[config.mk]
export PLATFORM = ihp-sg13g2
export DESIGN_NAME = data_mem_arbiter_flat
export DESIGN_NICKNAME = d
export VERILOG_FILES = /design/src/rtl/data_mem_arbiter_if.sv /design/src/rtl/data_mem_arbiter.sv /design/src/flat_wrapper.sv
export SDC_FILE = /design/constraint.sdc
export NUM_CORES = 1
export LEC_CHECK = 0
export BUFFER_PORTS_ARGS = -buffer_cell sg13g2_buf_2
export CAP_MARGIN = 20
export CORE_ASPECT_RATIO = 0.5
export CORE_MARGIN = 20
export CORE_UTILIZATION = 52
export CTS_CLUSTER_SIZE = 8
export DETAILED_ROUTE_END_ITERATION = 10
export PLACE_DENSITY_LB_ADDON = 0.25
export SETUP_SLACK_MARGIN = 0.5
export SYNTH_ARGS = -nofsm -noshare
export SYNTH_HDL_FRONTEND = slang
export SYNTH_SLANG_ARGS = --single-unit
export TNS_END_PERCENT = 5
[constraint.sdc]
create_clock -name clk -period 1.9 [get_ports clk]
set_input_delay 0.38 -clock clk [delete_from_list [all_inputs] [get_ports clk]]
set_output_delay 0.38 -clock clk [all_outputs]
set_load 0.1 [all_outputs]
[src/rtl/data_mem_arbiter_if.sv]
// Bundle of the two requester ports and the single-port data-memory port.
//   req0/req1, we0/we1, addr0/1, wdata0/1 : requester side, driven toward the arbiter
//   gnt0/1, done0/1, rdata0/1             : handshake and read results back to requesters
//   mem_addr, mem_wdata, mem_read, mem_load: memory command, driven by the arbiter
//   mem_rdata                             : memory read data, driven by the memory
// Modport slave is the arbiter's view; modport master is the requesters'/memory's view.
interface data_mem_arbiter_if #(
  parameter int unsigned DATA_W = 16,
  parameter int unsigned ADDR_W = 4
);
  logic              req0;
  logic              req1;
  logic              we0;
  logic              we1;
  logic [ADDR_W-1:0] addr0;
  logic [ADDR_W-1:0] addr1;
  logic [DATA_W-1:0] wdata0;
  logic [DATA_W-1:0] wdata1;
  logic              gnt0;
  logic              gnt1;
  logic              done0;
  logic              done1;
  logic [DATA_W-1:0] rdata0;
  logic [DATA_W-1:0] rdata1;
  logic [ADDR_W-1:0] mem_addr;
  logic [DATA_W-1:0] mem_wdata;
  logic              mem_read;
  logic              mem_load;
  logic [DATA_W-1:0] mem_rdata;

  modport slave (
    input  req0, req1, we0, we1, addr0, addr1, wdata0, wdata1, mem_rdata,
    output gnt0, gnt1, done0, done1, rdata0, rdata1,
    output mem_addr, mem_wdata, mem_read, mem_load
  );

  modport master (
    output req0, req1, we0, we1, addr0, addr1, wdata0, wdata1, mem_rdata,
    input  gnt0, gnt1, done0, done1, rdata0, rdata1,
    input  mem_addr, mem_wdata, mem_read, mem_load
  );
endinterface

[src/rtl/data_mem_arbiter.sv]
// Round-robin arbiter sharing one single-port data memory between port 0 (CPU MEM stage)
// and port 1 (debug/loader). Each accepted request is registered and run as exactly one
// memory transaction: IDLE -> ACCESS -> [WAIT x(RD_LAT-1), reads only] -> DONE -> IDLE.
//   clk   : rising-edge clock
//   clear : asynchronous active-low reset
//   bus   : requester handshake (req/we/addr/wdata in, gnt/done/rdata out) and memory port
module data_mem_arbiter #(
  parameter int unsigned DATA_W = 16,
  parameter int unsigned ADDR_W = 4,
  parameter int unsigned RD_LAT = 1
) (
  input logic               clk,
  input logic               clear,
  data_mem_arbiter_if.slave bus
);

  typedef enum logic [1:0] {StIdle, StAccess, StWait, StDone} state_e;

  // Value of the wait counter in the final read cycle.
  localparam logic [1:0] LastWait = 2'(RD_LAT - 1);

  state_e            state_q, state_d;
  logic              owner_q, owner_d;
  logic              last_q, last_d;
  logic              we_q, we_d;
  logic [ADDR_W-1:0] addr_q, addr_d;
  logic [DATA_W-1:0] wdata_q, wdata_d;
  logic [1:0]        cnt_q, cnt_d;
  logic [DATA_W-1:0] rdata0_q, rdata0_d;
  logic [DATA_W-1:0] rdata1_q, rdata1_d;
  logic              capture;
  logic              active;

  always_comb begin
    state_d  = state_q;
    owner_d  = owner_q;
    last_d   = last_q;
    we_d     = we_q;
    addr_d   = addr_q;
    wdata_d  = wdata_q;
    cnt_d    = cnt_q;
    rdata0_d = rdata0_q;
    rdata1_d = rdata1_q;
    capture  = 1'b0;
    unique case (state_q)
      StIdle: begin
        if (bus.req0 || bus.req1) begin
          // On contention the port that did not own the last transaction wins.
          owner_d = (bus.req0 && bus.req1) ? ~last_q : bus.req1;
          we_d    = owner_d ? bus.we1 : bus.we0;
          addr_d  = owner_d ? bus.addr1 : bus.addr0;
          wdata_d = owner_d ? bus.wdata1 : bus.wdata0;
          last_d  = owner_d;
          state_d = StAccess;
        end
      end
      StAccess: begin
        if (we_q) begin
          state_d = StDone;
        end else if (RD_LAT <= 1) begin
          capture = 1'b1;
          state_d = StDone;
        end else begin
          cnt_d   = 2'd1;
          state_d = StWait;
        end
      end
      StWait: begin
        if (cnt_q == LastWait) begin
          capture = 1'b1;
          state_d = StDone;
        end else begin
          cnt_d = cnt_q + 2'd1;
        end
      end
      StDone: state_d = StIdle;
      default: state_d = StIdle;
    endcase
    if (capture) begin
      if (owner_q) rdata1_d = bus.mem_rdata;
      else         rdata0_d = bus.mem_rdata;
    end
  end

  always_ff @(posedge clk or negedge clear) begin
    if (!clear) begin
      state_q  <= StIdle;
      owner_q  <= 1'b0;
      last_q   <= 1'b1;
      we_q     <= 1'b0;
      addr_q   <= '0;
      wdata_q  <= '0;
      cnt_q    <= '0;
      rdata0_q <= '0;
      rdata1_q <= '0;
    end else begin
      state_q  <= state_d;
      owner_q  <= owner_d;
      last_q   <= last_d;
      we_q     <= we_d;
      addr_q   <= addr_d;
      wdata_q  <= wdata_d;
      cnt_q    <= cnt_d;
      rdata0_q <= rdata0_d;
      rdata1_q <= rdata1_d;
    end
  end

  // Outputs decode straight from registered state so a reset drops them immediately.
  assign active        = (state_q == StAccess) || (state_q == StWait);
  assign bus.gnt0      = (state_q == StAccess) && !owner_q;
  assign bus.gnt1      = (state_q == StAccess) && owner_q;
  assign bus.done0     = (state_q == StDone) && !owner_q;
  assign bus.done1     = (state_q == StDone) && owner_q;
  assign bus.mem_addr  = active ? addr_q : '0;
  assign bus.mem_wdata = active ? wdata_q : '0;
  assign bus.mem_load  = (state_q == StAccess) && we_q;
  assign bus.mem_read  = active && !we_q;
  assign bus.rdata0    = rdata0_q;
  assign bus.rdata1    = rdata1_q;

endmodule

[src/flat_wrapper.sv]
// flat-port wrapper written by rule: the top's interface ports become plain ports
module data_mem_arbiter_flat 
#(
  parameter int unsigned DATA_W = 16,
  parameter int unsigned ADDR_W = 4,
  parameter int unsigned RD_LAT = 1
)
  (clk, clear, bus_req0, bus_req1, bus_we0, bus_we1, bus_addr0, bus_addr1, bus_wdata0, bus_wdata1, bus_mem_rdata, bus_gnt0, bus_gnt1, bus_done0, bus_done1, bus_rdata0, bus_rdata1, bus_mem_addr, bus_mem_wdata, bus_mem_read, bus_mem_load);
  data_mem_arbiter_if #(.DATA_W(DATA_W), .ADDR_W(ADDR_W)) bus_i ();
  input logic clk;
  input logic clear;
  input wire logic [$bits(bus_i.req0)-1:0] bus_req0;
  input wire logic [$bits(bus_i.req1)-1:0] bus_req1;
  input wire logic [$bits(bus_i.we0)-1:0] bus_we0;
  input wire logic [$bits(bus_i.we1)-1:0] bus_we1;
  input wire logic [$bits(bus_i.addr0)-1:0] bus_addr0;
  input wire logic [$bits(bus_i.addr1)-1:0] bus_addr1;
  input wire logic [$bits(bus_i.wdata0)-1:0] bus_wdata0;
  input wire logic [$bits(bus_i.wdata1)-1:0] bus_wdata1;
  input wire logic [$bits(bus_i.mem_rdata)-1:0] bus_mem_rdata;
  output wire logic [$bits(bus_i.gnt0)-1:0] bus_gnt0;
  output wire logic [$bits(bus_i.gnt1)-1:0] bus_gnt1;
  output wire logic [$bits(bus_i.done0)-1:0] bus_done0;
  output wire logic [$bits(bus_i.done1)-1:0] bus_done1;
  output wire logic [$bits(bus_i.rdata0)-1:0] bus_rdata0;
  output wire logic [$bits(bus_i.rdata1)-1:0] bus_rdata1;
  output wire logic [$bits(bus_i.mem_addr)-1:0] bus_mem_addr;
  output wire logic [$bits(bus_i.mem_wdata)-1:0] bus_mem_wdata;
  output wire logic [$bits(bus_i.mem_read)-1:0] bus_mem_read;
  output wire logic [$bits(bus_i.mem_load)-1:0] bus_mem_load;
  assign bus_i.req0 = bus_req0;
  assign bus_i.req1 = bus_req1;
  assign bus_i.we0 = bus_we0;
  assign bus_i.we1 = bus_we1;
  assign bus_i.addr0 = bus_addr0;
  assign bus_i.addr1 = bus_addr1;
  assign bus_i.wdata0 = bus_wdata0;
  assign bus_i.wdata1 = bus_wdata1;
  assign bus_i.mem_rdata = bus_mem_rdata;
  assign bus_gnt0 = bus_i.gnt0;
  assign bus_gnt1 = bus_i.gnt1;
  assign bus_done0 = bus_i.done0;
  assign bus_done1 = bus_i.done1;
  assign bus_rdata0 = bus_i.rdata0;
  assign bus_rdata1 = bus_i.rdata1;
  assign bus_mem_addr = bus_i.mem_addr;
  assign bus_mem_wdata = bus_i.mem_wdata;
  assign bus_mem_read = bus_i.mem_read;
  assign bus_mem_load = bus_i.mem_load;
  data_mem_arbiter #(.DATA_W(DATA_W), .ADDR_W(ADDR_W), .RD_LAT(RD_LAT)) u_core (.clk(clk), .clear(clear), .bus(bus_i));
endmodule
==> impl_metrics.toml <==
[run_status]
status = "complete, but fails checks"
violations = "fanout limit"

[yosys]
synthXorXnorAreaFrac = 0.00313
yosysWarnings = 1
syn_nets = 281
syn_inst = 219
synthSimpleGateAreaFrac = 0.150
synth_most_common_cell = "dfrbpq_1"
syn-cell-area_um2 = 4640
synth_comb_area_leader = "simple AND/OR/NAND/NOR gates"
synth.top_cell.area_share = 0.622
synth_compound_area_frac = 0.0616
synth_seq_cells = 59
avgSynthCellArea_um2 = 21.2
synth_top_area_cell = "dfrbpq_1"
ys_types = 21
synthTopCellsByCount = "59 x dfrbpq_1, 45 x nand2_1, 32 x mux2_1, 23 x and2_1, 22 x a22oi_1"
ys.flop_type = "dfrbpq_1"
synth_mux_area_frac = 0.129
synth_area_leaders = "dfrbpq_1 62%, mux2_1 13%, nand2_1 7.0%, a22oi_1 5.1%, and2_1 4.5%"
ys_seq_area_frac = 0.622

[sta]
drv_fanout = 1
maxSlewViolCount = 0
fmax_mhz = 648
max-slew-margin-rel = 0.863
hold-worst-slack_ns = 0.250
grt_setup_unrepaired = "true"
fin_worst_skew_ns = 0.00240
finalSetupViolations = 0
min_period_ns = 1.54
setup-tns-final_ns = 0
period_share = 0.812
hold_violations = 0
worstMarginPinSlew_ns = 0.344

[global_route]
grt_max_degree = 17
antenna_found_initial = 0
grt_pass1_wl_um = 16400
grt_overflow = 0
grt_usage = 0.0815
grt_pass1_vias = 2364

[finish]
area_delta_synth_final_pct = 41.1
drive_gt1_frac = 0.398
final_nets = 438
antennaDiodeCount = 0
final_cells = 379
fin_area_um2 = 6550

[place]
place_congestion = 0.585
dpl.hpwl_um = 8360
dpl_cell_area_um2 = 5770
dp.cells = 350
io_buffers = 119

[setup_path]
path_cells = "nor2b_2 -> or2_2 -> buf_8 -> and2_1 -> buf_8"
cp-endpoint = "bus_mem_addr[3]"
r2r_cells = 6
worstPathMaxFanout = 8
crit_top_cell = "buf_8"
cp.required_ns = 1.52
max_stage_delay_ns = 0.20
rrSetupSlack_ns = 0.65
rr_startpoint = "u_core.state_q[1]"
startpoint_type = "register"
cp_data_arrival_time_ns = 1.16
cpMaxStageDelayCell = "dfrbpq_2"
path_class = "register to output pin"
r2r_end = "u_core.bus.rdata1[12]"
startpoint = "u_core.state_q[0]"
crit_path_end_kind = "output pin"

[cts]
holdBufCountCts = 0
cts_tree = "built"
clock_path_buffers = 2
htreeDepth = 4
clk_latency_ns = 0.32
path_clk_slew_ns = 0.03
cts-root-buf = "buf_4"
cts_buffers = 17
numClockSinks = 59

[floorplan]
tap-cell-count = 0
die_h_um = 107
fp-row-count = 16
die_area_um2 = 18600
coreArea_um2 = 8070
ioPinCount = 120
die_x_um = 174
start_util = 0.576

[routing]
routed_wl_um = 10700
drt_drc_violations_left = 0
ant_nets = 0
vias_per_cell = 5.64
firstDrtPassIters = 4
vias = 2137
drt_iter0_drc = 106
wl_per_cell_um = 28.3

[power]
ir_worst_vdd_mv = 7.49
p_per_area_nw_per_um2 = 1170
power_leakage_nw = 165

[hold_path]
min_path_type = "input port to register"

[run]
cap_violations = 0
kinds of logic after synthesis:
group | count (synthesis)
xor gates and xnor gates | 1
and+or+nand+nor | 84
AOI/OAI and AO/OA | 26
buffers and inverters | 16
muxes | 33
DFF | 59
metrics by stage:
stage,util,power [mW],setup slack [ns]
floorplan,-,5.58,0.454
global placement,0.715,6.23,0.525
detailed placement,0.715,6.29,0.456
CTS,0.810,7.67,0.373
global route,0.812,7.93,0.288
finish,0.812,7.65,0.357
final cells by class:
cell class / count / area, µm²
Inverter: 1 / 5.44
Clock inverter: 5 / 27.2
Multi-Input combinational cell: 144 / 1610
Fill cell: 280 / 1520
Clock buffer: 17 / 392
Sequential cell: 59 / 2890
Timing Repair Buffer: 153 / 1630
worst min-delay path by stage:
| stage | startpoint | endpoint | slack [ns] | cells past startpoint |
|---|---|---|---|---|
| 3_5_place_dp | u_core.wdata_q[5] | u_core.wdata_q[5] | 0.27 | 2 |
| 6_report | bus_wdata1[6] | u_core.wdata_q[6] | 0.25 | 3 |
| 3_3_place_gp | u_core.wdata_q[8] | u_core.wdata_q[8] | 0.27 | 2 |
| 2_1_floorplan | u_core.addr_q[0] | u_core.addr_q[0] | 0.26 | 2 |
| 5_1_grt | bus_mem_rdata[0] | u_core.bus.rdata0[0] | 0.23 | 2 |
| 4_1_cts | bus_wdata1[2] | u_core.wdata_q[2] | 0.23 | 3 |
worst max-delay path: cells and delay by family, from the launching register on:
kind                   cells  cell delay (ns)
and+or+nand+nor            3             0.41
buffers and inverters      2             0.24
DFF                        1             0.20
cell usage in the layout (no fill, tap or decap):
cell type,synthesis,final
buf_2,0,101
dfrbpq_1,59,57
nand2_1,45,45
buf_8,2,36
mux2_1,32,32
buf_1,12,31
a22oi_1,22,22
and2_1,23,19
inv_1,1,6
and2_2,0,4
nor2_1,3,3
and3_1,3,3
a21o_1,3,3
nor2b_2,2,2
nor2b_1,2,2
nand2b_1,2,2
nor2_2,2,2
buf_4,1,2
dfrbpq_2,0,2
or2_2,1,1
o21ai_1,1,1
nor3_1,1,1
xnor2_1,1,1
mux2_2,1,1
metal layers:
metal | global-route usage | share of wire | wire length [µm] | vias to the layer above
Metal3 | 0.121 | 0.41 | 4360 | 48
Metal1 | - | - | - | 1107
Metal5 | 0 | 0 | 0 | -
Metal2 | 0.220 | 0.58 | 6230 | 982
Metal4 | 0 | 0.013 | 139 | 0
where the power goes:
part           total, mW  internal (mW)  switching (mW)
Clock              0.981          0.640           0.341
Combinational       3.95           1.23            2.72
Sequential          2.72           2.51           0.206
Total               7.65           4.39            3.27
registers in the layout, indices dropped and copies added (netlist names):
register and cells:
u_core.addr_q 4, u_core.cnt_q 2, u_core.bus.rdata1 16, u_core.bus.rdata0 16, u_core.owner_q 1, u_core.we_q 1
u_core.wdata_q 16, u_core.last_q 1, u_core.state_q 2
timing repair:
item	4_1_cts	5_1_grt
resized for setup	43	4
setup endpoints to repair	24	26
pin swaps	1	1
setup buffers	6	1
gates cloned	0	0
(Power assumes the default switching activity.)
